`src/rtl/clock_pkg.sv`:
```
// Shared definitions for the digital clock: run/set state encoding and field limits.
package clock_pkg;

   typedef enum logic [1:0] {
      ST_STOP    = 2'd0,
      ST_RUN     = 2'd1,
      ST_SET_MIN = 2'd2,
      ST_SET_SEC = 2'd3
   } state_t;

   localparam logic [5:0] SEC_MAX = 6'd59;
   localparam logic [7:0] MIN_MAX = 8'd99;

   // Seconds increment that wraps SEC_MAX back to zero.
   function automatic logic [5:0] sec_wrap_inc(input logic [5:0] s);
      return (s == SEC_MAX) ? 6'd0 : s + 6'd1;
   endfunction

endpackage

```
`src/rtl/tick_prescaler.sv`:
```
// Divides clk down to a one-per-second terminal-count tick; holds its phase while not running.
module tick_prescaler #(
   parameter int TICKS_PER_SEC = 50_000_000,
   parameter int PRESC_W       = $clog2(TICKS_PER_SEC)
) (
   input  logic clk,
   input  logic rst_n,
   input  logic run,
   input  logic clr,
   output logic tick
);

   localparam logic [PRESC_W-1:0] TERM = PRESC_W'(TICKS_PER_SEC - 1);

   logic [PRESC_W-1:0] presc;

   assign tick = run && (presc == TERM);

   always_ff @(posedge clk or negedge rst_n) begin
      if (!rst_n) begin
         presc <= '0;
      end else if (clr) begin
         presc <= '0;
      end else if (run) begin
         presc <= tick ? '0 : presc + PRESC_W'(1);
      end
   end

endmodule

```
`src/rtl/clock_run_ctrl.sv`:
```
// Run/stop/set sequencer for the minutes counter: seconds count, enable/clear strobes, overflow flag.
module clock_run_ctrl
   import clock_pkg::*;
#(
   parameter int TICKS_PER_SEC = 50_000_000,
   parameter int PRESC_W       = $clog2(TICKS_PER_SEC)
) (
   input  logic       clk,
   input  logic       rst_n,
   input  logic       btn_start,
   input  logic       btn_clear,
   input  logic       btn_set,
   input  logic       btn_inc,
   input  logic [7:0] min_count,
   output logic       min_enable,
   output logic       min_clear,
   output logic [5:0] sec_count,
   output logic [1:0] state,
   output logic       sec_tick,
   output logic       overflow
);

   state_t     state_q;
   state_t     state_nxt;
   logic       tick;
   logic [5:0] sec_d;
   logic       min_enable_d;
   logic       min_clear_d;
   logic       sec_tick_d;
   logic       overflow_d;

   assign state = state_q;

   tick_prescaler #(
      .TICKS_PER_SEC (TICKS_PER_SEC),
      .PRESC_W       (PRESC_W)
   ) u_presc (
      .clk   (clk),
      .rst_n (rst_n),
      .run   (state_q == ST_RUN),
      .clr   (btn_clear),
      .tick  (tick)
   );

   always_ff @(posedge clk or negedge rst_n) begin
      if (!rst_n) begin
         state_q    <= ST_STOP;
         sec_count  <= '0;
         min_enable <= 1'b0;
         min_clear  <= 1'b0;
         sec_tick   <= 1'b0;
         overflow   <= 1'b0;
      end else begin
         state_q    <= state_nxt;
         sec_count  <= sec_d;
         min_enable <= min_enable_d;
         min_clear  <= min_clear_d;
         sec_tick   <= sec_tick_d;
         overflow   <= overflow_d;
      end
   end

   always_comb begin
      state_nxt = state_q;
      if (btn_clear) begin
         state_nxt = ST_STOP;
      end else begin
         case (state_q)
            ST_STOP: begin
               if (btn_start)    state_nxt = ST_RUN;
               else if (btn_set) state_nxt = ST_SET_MIN;
            end
            ST_RUN:     if (btn_start) state_nxt = ST_STOP;
            ST_SET_MIN: if (btn_set)   state_nxt = ST_SET_SEC;
            ST_SET_SEC: if (btn_set)   state_nxt = ST_STOP;
            default:    state_nxt = ST_STOP;
         endcase
      end
   end

   // Clear outranks a coincident tick; the tick path is only reachable in RUN.
   always_comb begin
      sec_d        = sec_count;
      min_enable_d = 1'b0;
      min_clear_d  = 1'b0;
      sec_tick_d   = 1'b0;
      overflow_d   = overflow;
      if (btn_clear) begin
         sec_d       = '0;
         overflow_d  = 1'b0;
         min_clear_d = 1'b1;
      end else if (tick) begin
         sec_tick_d = 1'b1;
         sec_d      = sec_wrap_inc(sec_count);
         if (sec_count == SEC_MAX) begin
            min_enable_d = 1'b1;
            if (min_count == MIN_MAX) overflow_d = 1'b1;
         end
      end else if (btn_inc && (state_q == ST_SET_MIN)) begin
         min_enable_d = 1'b1;
      end else if (btn_inc && (state_q == ST_SET_SEC)) begin
         sec_d = sec_wrap_inc(sec_count);
      end
   end

endmodule

```
`config.mk`:
```
export PLATFORM = asap7
export DESIGN_NAME = clock_run_ctrl
export DESIGN_NICKNAME = d
export VERILOG_FILES = /design/src/rtl/clock_pkg.sv /design/src/rtl/tick_prescaler.sv /design/src/rtl/clock_run_ctrl.sv
export SDC_FILE = /design/constraint.sdc
export NUM_CORES = 1
export LEC_CHECK = 0
export BUFFER_PORTS_ARGS = -buffer_cell BUFx2_ASAP7_75t_R
export CAP_MARGIN = 25
export CORE_MARGIN = 1
export CORE_UTILIZATION = 45
export CORNER = WC
export CTS_CLUSTER_DIAMETER = 5
export DETAILED_ROUTE_END_ITERATION = 8
export GPL_TIMING_DRIVEN = 0
export PLACE_DENSITY = 0.7
export SLEW_MARGIN = 10
export SYNTH_ARGS = -nofsm -noshare
export SYNTH_HDL_FRONTEND = slang
export SYNTH_SLANG_ARGS = --single-unit
```
`constraint.sdc`:
```
# times in ps, capacitances in fF
create_clock -name clk -period 1050 [get_ports clk]
set_input_delay 262.5 -clock clk [delete_from_list [all_inputs] [get_ports clk]]
set_output_delay 262.5 -clock clk [all_outputs]
set_load 2 [all_outputs]
```
==> metrics.md, run 1 <==
| Metric | Value |
|---|---|
| Outcome | completed |
| Antenna diodes | 0 |
| RSZ-0062 raised after global routing | false |
| Dominant cell type by area after synthesis | DFFASRHQNx1 |
| FFs w/ async S/R, synth | between 90% and 100% |
| Part of the Yosys area used for sequential elements | a little under half |
| Post-layout util | 55.5% |
| M2 global-route usage | ~16% |
| TritonRoute pass-1 iters | 2 |
| Count leader, synth | DFFASRHQNx1 |
| Wirelength per Cell | approximately 1.6 µm |
| Num CTS Buffers | 5 |
| Peak supply drop | between 0.0003 and 0.0004 V |
| Yosys cell types | 23 |
| Synth top area share | between 40% and 50% |
| Min-Delay Path Class | reg2reg |
| Starting Density | 46.5% |
| GRT M4 Usage | 1.90% |
| Worst-path maximum fanout | 10 |
| Total number of vias | ~2200 |
| Rows | 30 |
| Power Dens Cells | between 1000 and 1500 mW/mm² |
| Sequential power share | 41.1% |
| I/O Buffers | 25 |
| Worst slew margin | 20.4% |
| Syn Area/Cell | between 0.1 and 0.15 µm² |
| Initial drt markers | 55 |
| Power share of the clock group | 41.8% |
| CTS Hold Buffers Added | 0 |
| GR Util All Layers | under 10% |
| # setup viols final | 0 |
| Core ar. | approximately 67 µm² |
| Vias per cell | around 6.4 |
| Combinational power share | 17.2% |
| Worst r2r path cells | 9 |
| GP Congestion | 0.527 |
| I/O Pins | 26 |
| Main synth FF type | DFFASRHQNx1 |
| Post-route DRC violation count | 0 |
| Synth top cells by count | DFFASRHQNx1 (38), INVx1 (23), OR3x1 (22), AND3x1 (16), OR4x1 (16) |
| Setup TNS Final | 0 ps |
| Worst-Skew Late Latency | between 80 and 90 ps |
| Chip width | roughly 10 µm |
| Yosys reg bits | 38 |
| Detail Placement HPWL | approximately 420 µm |
| Largest net degree at the start of global routing | 39 |
| Storage cell area | approximately 14 µm² |
| Footprint of the multi-input gates | roughly 15 µm² |
| P&R area growth vs syn | 19.2% |
| Period minus WS final | 611 ps |
| Pleak | 382 nW |
| Vias in the first global route | 1998 |
| CTS sink cnt | 38 |
| Crit start category | register |
| TritonCTS clock tree | built |
| Highest clock rate | 1.64 GHz |
| Worst Tran Pin Value | about 250 ps |
| Max-Cap Viols | 0 |
| P_sw | 0.0000176 W |
| Clk buf depth | 2 |
| GR peak layer | M2 |
| DIE AREA | between 100 and 150 µm² |
| Area of the mapped netlist | 31.3 µm² |
| Worst Skew | about 8.7 ps |
| CP Class | reg2reg |
| Post-Syn Instances | 219 |
| Critical path required time | between 1000 and 1500 ps |
| First-pass GRT wire length | roughly 930 µm |
| Period utilization | roughly 58% |
| Filler cells | 383 |
| Htree depth | 2 |
| Post-CTS Setup Bufs | 0 |
| Flop-to-flop setup slack | ~440 ps |
| Post-cts resize count | 0 |
| Height of the die | approximately 10 µm |
| Detailed Route WL | around 570 µm |
| Layout cell share with drive strength beyond 1 | between 30% and 40% |
| Crit end category | register |
| Final hold vios | 0 |
| Nets | 302 |
| Internal power | between 0.00003 and 0.00004 W |
| Final ANT Viol Nets | 0 |
| Gr ovfl total | 0 |
| Synth top area cells | DFFASRHQNx1 (46%), OR3x1 (6.1%), OR4x1 (5.2%) |
| Number of synthesis warnings | 1 |
| WHS Path Cells | 1 |
| Reg clk slew, reported paths | approximately 58 ps |
| Final slew viol count | 0 |
| Sw Share | between 30% and 40% |
| Worst EP arrival | ~660 ps |
| M3 GRT Util | approximately an eighth |
| Clk root buf | BUFx2 |
[per-layer routing]
metal / wire length (µm) / vias to the layer above
M2: 226 / 1258
M1: - / 851
M7: 0 / -
M6: 0 / 0
M4: 40 / 29
M5: 23 / 0
M3: 275 / 111
[area by class of cell]
cell class	count	area share (%)
multi-input cells	146	39.8
well taps	60	4.68
plain buffers	11	2.73
flip-flops and latches	38	38.6
repair buffers	25	4.88
inverters	23	2.69
clock buffers	7	1.99
clock inverters	1	0.234
tie cells	38	4.45
[placed cells by master (no fill, tap or decap)]
cell type / count
AND2x2: 13
AND3x1: 16
AND4x1: 1
AO21x1: 6
AO32x1: 1
AOI211x1: 2
AOI21x1: 2
BUFx10: 1
BUFx2: 38
BUFx6f: 3
BUFx8: 1
DFFASRHQNx1: 38
INVx1: 23
INVx4: 1
NAND2x1: 14
NOR2x1: 6
OA211x2: 5
OA21x2: 4
OAI21x1: 11
OR2x2: 9
OR3x1: 22
OR4x1: 16
OR5x1: 6
TIEHIx1: 38
XNOR2x2: 3
XOR2x2: 9
[power groups by stage]
stage	Combinational [W]	Clock, W	Sequential [W]
after global placement	0.00000871	0	0.0000216
after floorplan	0.00000610	0	0.0000214
after global routing	0.00000932	0.0000225	0.0000210
after detailed placement	0.00000878	0	0.0000216
after CTS	0.00000880	0.0000215	0.0000210
final	0.00000875	0.0000213	0.0000210
[flip-flops by register name, indices dropped and copies added, names as in the netlist]
register / count
sec_tick: 1
overflow: 1
u_presc.presc: 26
min_clear: 1
sec_count: 6
min_enable: 1
state: 2
[worst paths after layout]
kind | to | start
setup / recovery | sec_count[5]$_DFFE_PN0P_ | u_presc.presc[3]$_DFFE_PN0P_
hold / removal | overflow$_DFFE_PN0P_ | overflow$_DFFE_PN0P_
setup reg to reg | sec_count[5]$_DFFE_PN0P_ | u_presc.presc[3]$_DFFE_PN0P_
hold reg to reg | overflow$_DFFE_PN0P_ | overflow$_DFFE_PN0P_
max in group asynchronous | u_presc.presc[4]$_DFFE_PN0P_ | rst_n
min in group asynchronous | min_clear$_DFF_PN0_ | rst_n
[critical path: stages, from the launching register on]
cell and delay, ps:
DFFASRHQNx1 123, OR5x1 85, OR2x2 42, BUFx6f 31, OR4x1 63, BUFx6f 35, OA211x2 68, BUFx6f 41
OR5x1 79, OAI21x1 15
[metrics by stage]
step / std cells / hold slack (ps) / power [W] / area (µm²) / worst slack (ps)
after CTS: 349 / 84.7 / 0.0000512 / 37.4 / 438
final: 349 / 85.5 / 0.0000510 / 37.4 / 439
after floorplan: 256 / 80.0 / 0.0000275 / 33.0 / 461
after detailed placement: 341 / 86.2 / 0.0000304 / 36.5 / 385
after global placement: 341 / 86.0 / 0.0000303 / 36.5 / 386
after global routing: 349 / 88.9 / 0.0000528 / 37.4 / 425
[kinds of logic after synthesis]
| kind of cell | share of synthesized area [%] |
|---|---|
| flip-flops | 46.0 |
| AND/OR/NAND/NOR | 30.1 |
| AO/OA/AOI/OAI | 11.2 |
| XOR/XNOR | 6.14 |
| other | 0.140 |
| buffers and inverters | 6.47 |
No activity file was read; power rests on OpenSTA's default activity.
==> inputs of run 2 (changes only) <==
clock period = 580 ps   (was 1050 ps; I/O delays follow)
==> run 2 against run 1 <==
Total power grew 81%. Sequential share of layout area decreased by 1.2 points. Worst hold slack got worse by 18 ps. Register-to-register slack got worse by 430 ps. Via count grew 1.3%. Clock skew is 0.32 ps higher.
==> metrics.md, run 2 (synthesis results as in run 1) <==
| Metric | Value |
|---|---|
| CTS Hold Buffers Added | 0 (unchanged) |
| Final ANT Viol Nets | 0 (unchanged) |
| Gr ovfl total | 0 (unchanged) |
| Post-layout util | 57.2% (+1.7 points) |
| Htree depth | 2 (unchanged) |
| GP Congestion | 0.528 (about the same) |
| Nets | 318 (+5.3%) |
| Rows | 30 (unchanged) |
| Worst-Skew Late Latency | 81 ps (about the same) |
| Chip width | 10.3 µm (unchanged) |
| Detailed Route WL | 567 µm (+0.35%) |
| Post-route DRC violation count | 0 (unchanged) |
| Power Dens Cells | 2390 mW/mm² (+75%) |
| Flop-to-flop setup slack | 14 ps (-426 ps) |
| P&R area growth vs syn | 22.9% |
| # setup viols final | 0 (unchanged) |
| Reg clk slew, reported paths | 57 ps (about the same) |
| Largest net degree at the start of global routing | 39 (unchanged) |
| Crit end category | register |
| Height of the die | 10.3 µm (unchanged) |
| Worst slew margin | 19.5% (-0.92 points) |
| Worst EP arrival | 618 ps (-44 ps) |
| Antenna diodes | 0 (unchanged) |
| Max-Cap Viols | 0 (unchanged) |
| Final hold vios | 0 (unchanged) |
| Peak supply drop | 0.000787 V (+100%) |
| Clk root buf | BUFx2 |
| I/O Buffers | 25 (unchanged) |
| Final slew viol count | 0 (unchanged) |
| Num CTS Buffers | 5 (unchanged) |
| Inst Count DP | 341 (unchanged) |
| Min-Delay Path Class | in2reg |
| CTS sink cnt | 38 (unchanged) |
| Total number of vias | 2278 (+1.3%) |
| Layout cell share with drive strength beyond 1 | 34.1% (+4.0 points) |
| Vias per cell | 6.24 (-3.2%) |
| Worst Tran Pin Value | 258 ps (+2.94 ps) |
| Vias in the first global route | 2095 (+4.9%) |
| DIE AREA | 107 µm² (unchanged) |
| Pleak | 404 nW (+5.8%) |
| Core ar. | 67.4 µm² (unchanged) |
| GR Util All Layers | 6.80% (+0.092 points) |
| Biggest register | u_presc.presc |
| Most common cell after layout, fill and taps aside | BUFx2 |
| I/O Pins | 26 (unchanged) |
| TritonRoute pass-1 iters | 3 (+1) |
| Wirelength per Cell | 1.55 µm (-4.0%) |
| Starting Density | 46.5% (unchanged) |
| Filler cells | 373 (-2.6%) |
| Commonest non-fill, non-tap cells in the layout | BUFx2 (55), DFFASRHQNx1 (38), TIEHIx1 (38), INVx1 (22), OR3x1 (22) |
| Storage cell area | 14.4 µm² (unchanged) |
| Crit start category | register |
| Footprint of the multi-input gates | 14.9 µm² (unchanged) |
| CP Class | reg2reg |
| Worst Skew | 8.97 ps (+0.321 ps) |
| Fin cells | 365 (+4.6%) |
| Outcome | completed |
| Period minus WS final | 566 ps (-44.2 ps) |
| Clk buf depth | 2 (unchanged) |
| Period utilization | 97.7% (+40 points) |
| Critical path required time | 632 ps (-470 ps) |
| TritonCTS clock tree | built |
| Max reg flops | 26 (unchanged) |
| Detail Placement HPWL | 405 µm (-2.9%) |
| Initial drt markers | 41 (-25%) |
| First-pass GRT wire length | 952 µm (+1.9%) |
| Worst-path maximum fanout | 8 (-2) |
| Highest clock rate | 1.77 GHz (+7.8%) |
## run 2: worst max-delay path: stages, from the launching register on
cell and delay [ps]:
DFFASRHQNx1 101, OR5x1 80, OR2x2 41, BUFx6f 31
OR4x1 64, BUFx6f 31, OA211x2 63, BUFx6f 35
OR5x1 78, OAI21x1 15
## run 2: final timing paths
path                                               from                             to  cells past startpoint
max                        u_presc.presc[4]$_DFFE_PN0P_       sec_count[5]$_DFFE_PN0P_                      9
min in group asynchronous                         rst_n             sec_tick$_DFF_PN0_                      1
max reg2reg                u_presc.presc[4]$_DFFE_PN0P_       sec_count[5]$_DFFE_PN0P_                      9
max in group asynchronous                         rst_n  u_presc.presc[15]$_DFFE_PN0P_                      1
min reg2reg                        overflow$_DFFE_PN0P_           overflow$_DFFE_PN0P_                      1
min                                           btn_clear            min_clear$_DFF_PN0_                      1
## run 2: through the flow
step	power [W]	setup slack [ps]	hold slack [ps]	instance area [µm²]	setup TNS, ps
after global placement	0.0000545	-18.1	85.7	36.5	-21.7
after CTS	0.0000923	2.57	67.3	38.1	0
after global routing	0.0000955	-0.0510	64.1	38.5	-0.0510
after floorplan	0.0000496	2.34	80.0	33.0	0
after detailed placement	0.0000546	-21.7	87.5	36.5	-27.9
final	0.0000922	13.5	67.8	38.5	0
## run 2: power by group
part / internal [W] / switching [W] / total [W]
registers: 0.0000360 / 0.00000159 / 0.0000377
logic: 0.00000656 / 0.00000967 / 0.0000165
clock network: 0.0000184 / 0.0000196 / 0.0000380
## run 2: final cells by class
| class | instances | area share [%] |
|---|---|---|
| tie | 38 | 4.31 |
| tap | 60 | 4.54 |
| clock buffer | 8 | 2.12 |
| multi-input combinational | 146 | 38.6 |
| sequential | 38 | 37.4 |
| buffer | 11 | 2.65 |
| inverter | 23 | 2.65 |
| timing repair buffer | 41 | 7.76 |
## run 2: routing by layer
metal	vias up	part of all wire [%]	track usage (%)	wire (µm)
M2	1225	37	15.3	211
M7	-	0	0	0
M3	143	49	13.5	279
M6	0	0	0	0
M1	883	-	-	-
M4	27	9.2	2.01	52
M5	0	4.2	2.51	24
## run 2: what timing repair did
action | CTS | global route
endpoints found under the setup margin | 3 | 1
pin swaps | 1 | 2
setup buffers | 10 | 6
gates resized for setup | 0 | 1
==> inputs of run 3 (changes only) <==
ABC_CLOCK_PERIOD_IN_PS = 580   (was unset)
PLACE_DENSITY = 0.66   (was 0.7)
==> run 3 against run 2 <==
Clock skew shrank 0.68 ps. Die area is the same. Register-to-register slack gained 5 ps. Maximum frequency grew 0.86%. Sequential power is essentially flat. Total power shrank 11%. Cell area shrank 0.57%. Utilization shrank 0.32 points. Worst hold slack gained 10 ps. Combinational power is essentially flat. First-iteration DRC count shrank 15%. Critical endpoint is now sec_count[3]$_DFFE_PN0P_. Critical path depth is the same.
==> metrics.md, run 3 (synthesis results as in run 1) <==
| Metric | Value |
|---|---|
| Outcome | completed |
| Critical path depth in cells | 9 (unchanged) |
| Crit start category | register |
| Min-Delay Path Class | in2reg |
| Biggest register | u_presc.presc |
| Period minus WS final | 562 ps (-4.84 ps) |
| Post-route DRC violation count | 0 (unchanged) |
| Setup TNS Final | 0 ps (unchanged) |
| Flop-to-flop setup slack | 18 ps (+5 ps) |
| Power Dens Cells | 2140 mW/mm² (-10%) |
| GP Congestion | 0.519 (-1.7%) |
| Htree depth | 2 (unchanged) |
| CP Class | reg2reg |
| Placed cell areas | 36.5 µm² (unchanged) |
| RSZ-0062 raised after global routing | false |
| M2 wire length | 241 µm (+14%) |
| Reg clk slew, reported paths | 47 ps (-9 ps) |
| Initial drt markers | 35 (-15%) |
| M4 WL | 28 µm (-46%) |
| Nets | 319 (+0.31%) |
| Largest net degree at the start of global routing | 39 (unchanged) |
| Period utilization | 96.8% (-0.84 points) |
| Num CTS Buffers | 5 (unchanged) |
| P&R area growth vs syn | 22.2% |
| Final hold vios | 0 (unchanged) |
| Footprint of the multi-input gates | 14.9 µm² (unchanged) |
| R2R Path Start | u_presc.presc[22]$_DFFE_PN0P_ |
| Final Cell Area | 38.3 µm² (-0.57%) |
| Vias per cell | 6.17 (-1.2%) |
| Hold slack final | 77.9 ps (+10.1 ps) |
| Final ANT Viol Nets | 0 (unchanged) |
| Storage cell area | 14.4 µm² (unchanged) |
| Worst Skew | 8.30 ps (-0.675 ps) |
| Max-Cap Viols | 0 (unchanged) |
| I/O Buffers | 25 (unchanged) |
| M3 Wirelength | 282 µm (+1.1%) |
| Power Total | 0.0000821 W (-11%) |
| Height of the die | 10.3 µm (unchanged) |
| DIE AREA | 107 µm² (unchanged) |
| Clk root buf | BUFx2 |
| Cell breakdown of the critical path | OR4x1, OR4x1, OR4x1, BUFx6f, OA211x2, BUFx3, OAI21x1, OA211x2, BUFx2 |
| Wirelength per Cell | 1.58 µm (+1.4%) |
| Max Used Layer | M5 |
| Buffers plus inverters on the worst setup path | 3 (unchanged) |
| Pleak | 399 nW (-1.3%) |
| Layout cell share with drive strength beyond 1 | 34.1% (unchanged) |
| Vias in the first global route | 2059 (-1.7%) |
| Family with the most delay on the worst path | simple AND/OR/NAND/NOR gates |
| Worst r2r path cells | 9 (unchanged) |
| Min-delay src | btn_clear |
| Starting Density | 46.5% (unchanged) |
| Highest clock rate | 1.78 GHz (+0.86%) |
| Max reg flops | 26 (unchanged) |
| Worst Tran Pin Value | 260 ps (+2.17 ps) |
| # setup viols final | 0 (unchanged) |
| Final slew viol count | 0 (unchanged) |
| CP max-delay cell | DFFASRHQNx1 |
| Detailed Route WL | 575 µm (+1.4%) |
| Gr ovfl total | 0 (unchanged) |
| Commonest non-fill, non-tap cells in the layout | BUFx2 (56), DFFASRHQNx1 (38), TIEHIx1 (38), INVx1 (22), OR3x1 (22) |
| Rows | 30 (unchanged) |
| TritonRoute pass-1 iters | 3 (unchanged) |
| Total number of vias | 2251 (-1.2%) |
| Detail Placement HPWL | 403 µm (-0.57%) |
| I/O Pins | 26 (unchanged) |
| Antenna diodes | 0 (unchanged) |
| Worst EP arrival | 613 ps (-5 ps) |
| Core ar. | 67.4 µm² (unchanged) |
| Clk buf depth | 2 (unchanged) |
| Worst-path maximum fanout | 4 (-4) |
| CTS Hold Buffers Added | 0 (unchanged) |
| Critical path required time | 631 ps (about the same) |
| Worst Setup SP | u_presc.presc[22]$_DFFE_PN0P_ |
| CTS sink cnt | 38 (unchanged) |
| Filler cells | 370 (-0.80%) |
| Crit-path max cell delay | 120 ps (+19 ps) |
| Peak supply drop | 0.000695 V (-12%) |
| GR Util All Layers | 6.67% (-0.13 points) |
| WHS Path Cells | 1 (unchanged) |
| Most common cell after layout, fill and taps aside | BUFx2 |
| Most frequent CP cell | OR4x1 |
| TritonCTS clock tree | built |
| Worst slew margin | 18.8% (-0.68 points) |
| Worst-Skew Late Latency | 78 ps (-3 ps) |
| Crit end category | register |
| Chip width | 10.3 µm (unchanged) |
| First-pass GRT wire length | 937 µm (-1.6%) |
run 3: final timing paths:
check / endpoint
max: sec_count[3]$_DFFE_PN0P_
min: min_clear$_DFF_PN0_
max reg2reg: sec_count[3]$_DFFE_PN0P_
min reg2reg: overflow$_DFFE_PN0P_
max in group asynchronous: min_enable$_DFF_PN0_
min in group asynchronous: u_presc.presc[0]$_DFFE_PN0P_
run 3: area by class of cell:
cell class | instances | share of cell area, %
Tie cell | 38 | 4.34
Clock buffer | 7 | 1.33
Sequential cell | 38 | 37.6
Buffer | 11 | 2.66
Multi-Input combinational cell | 146 | 38.8
Tap cell | 60 | 4.57
Inverter | 23 | 2.66
Timing Repair Buffer | 42 | 8.03
run 3: report_power, final:
group | total [W] | switching [W] | leakage, nW | internal [W]
Combinational | 0.0000168 | 0.00000976 | 322 | 0.00000667
Sequential | 0.0000377 | 0.00000160 | 70.3 | 0.0000361
Clock | 0.0000277 | 0.0000182 | 6.60 | 0.00000951
Total | 0.0000821 | 0.0000295 | 399 | 0.0000522
run 3: per-layer routing:
metal  track usage, %  vias up
M1                  -      884
M2               15.3     1257
M3               13.1       82
M4               1.93       28
M5               2.32        0
M6                  0        0
M7                  0        -
run 3: what timing repair did:
| item | CTS | global route |
|---|---|---|
| resized for setup | 0 | 2 |
| setup buffers | 12 | 4 |
| pin swaps | 2 | 5 |
| gates cloned | 1 | 0 |
| endpoints found under the setup margin | 4 | 3 |
| endpoints found under the hold margin | 0 | 0 |
run 3: stage by stage:
| stage | instances | setup WS [ps] | utilization [%] |
|---|---|---|---|
| floorplan | 256 | 2.34 | - |
| global placement | 341 | -18.6 | 54.2 |
| detailed placement | 341 | -22.1 | 54.2 |
| CTS | 361 | 6.57 | 56.4 |
| global route | 365 | 2.55 | 56.9 |
| finish | 365 | 18.4 | 56.9 |
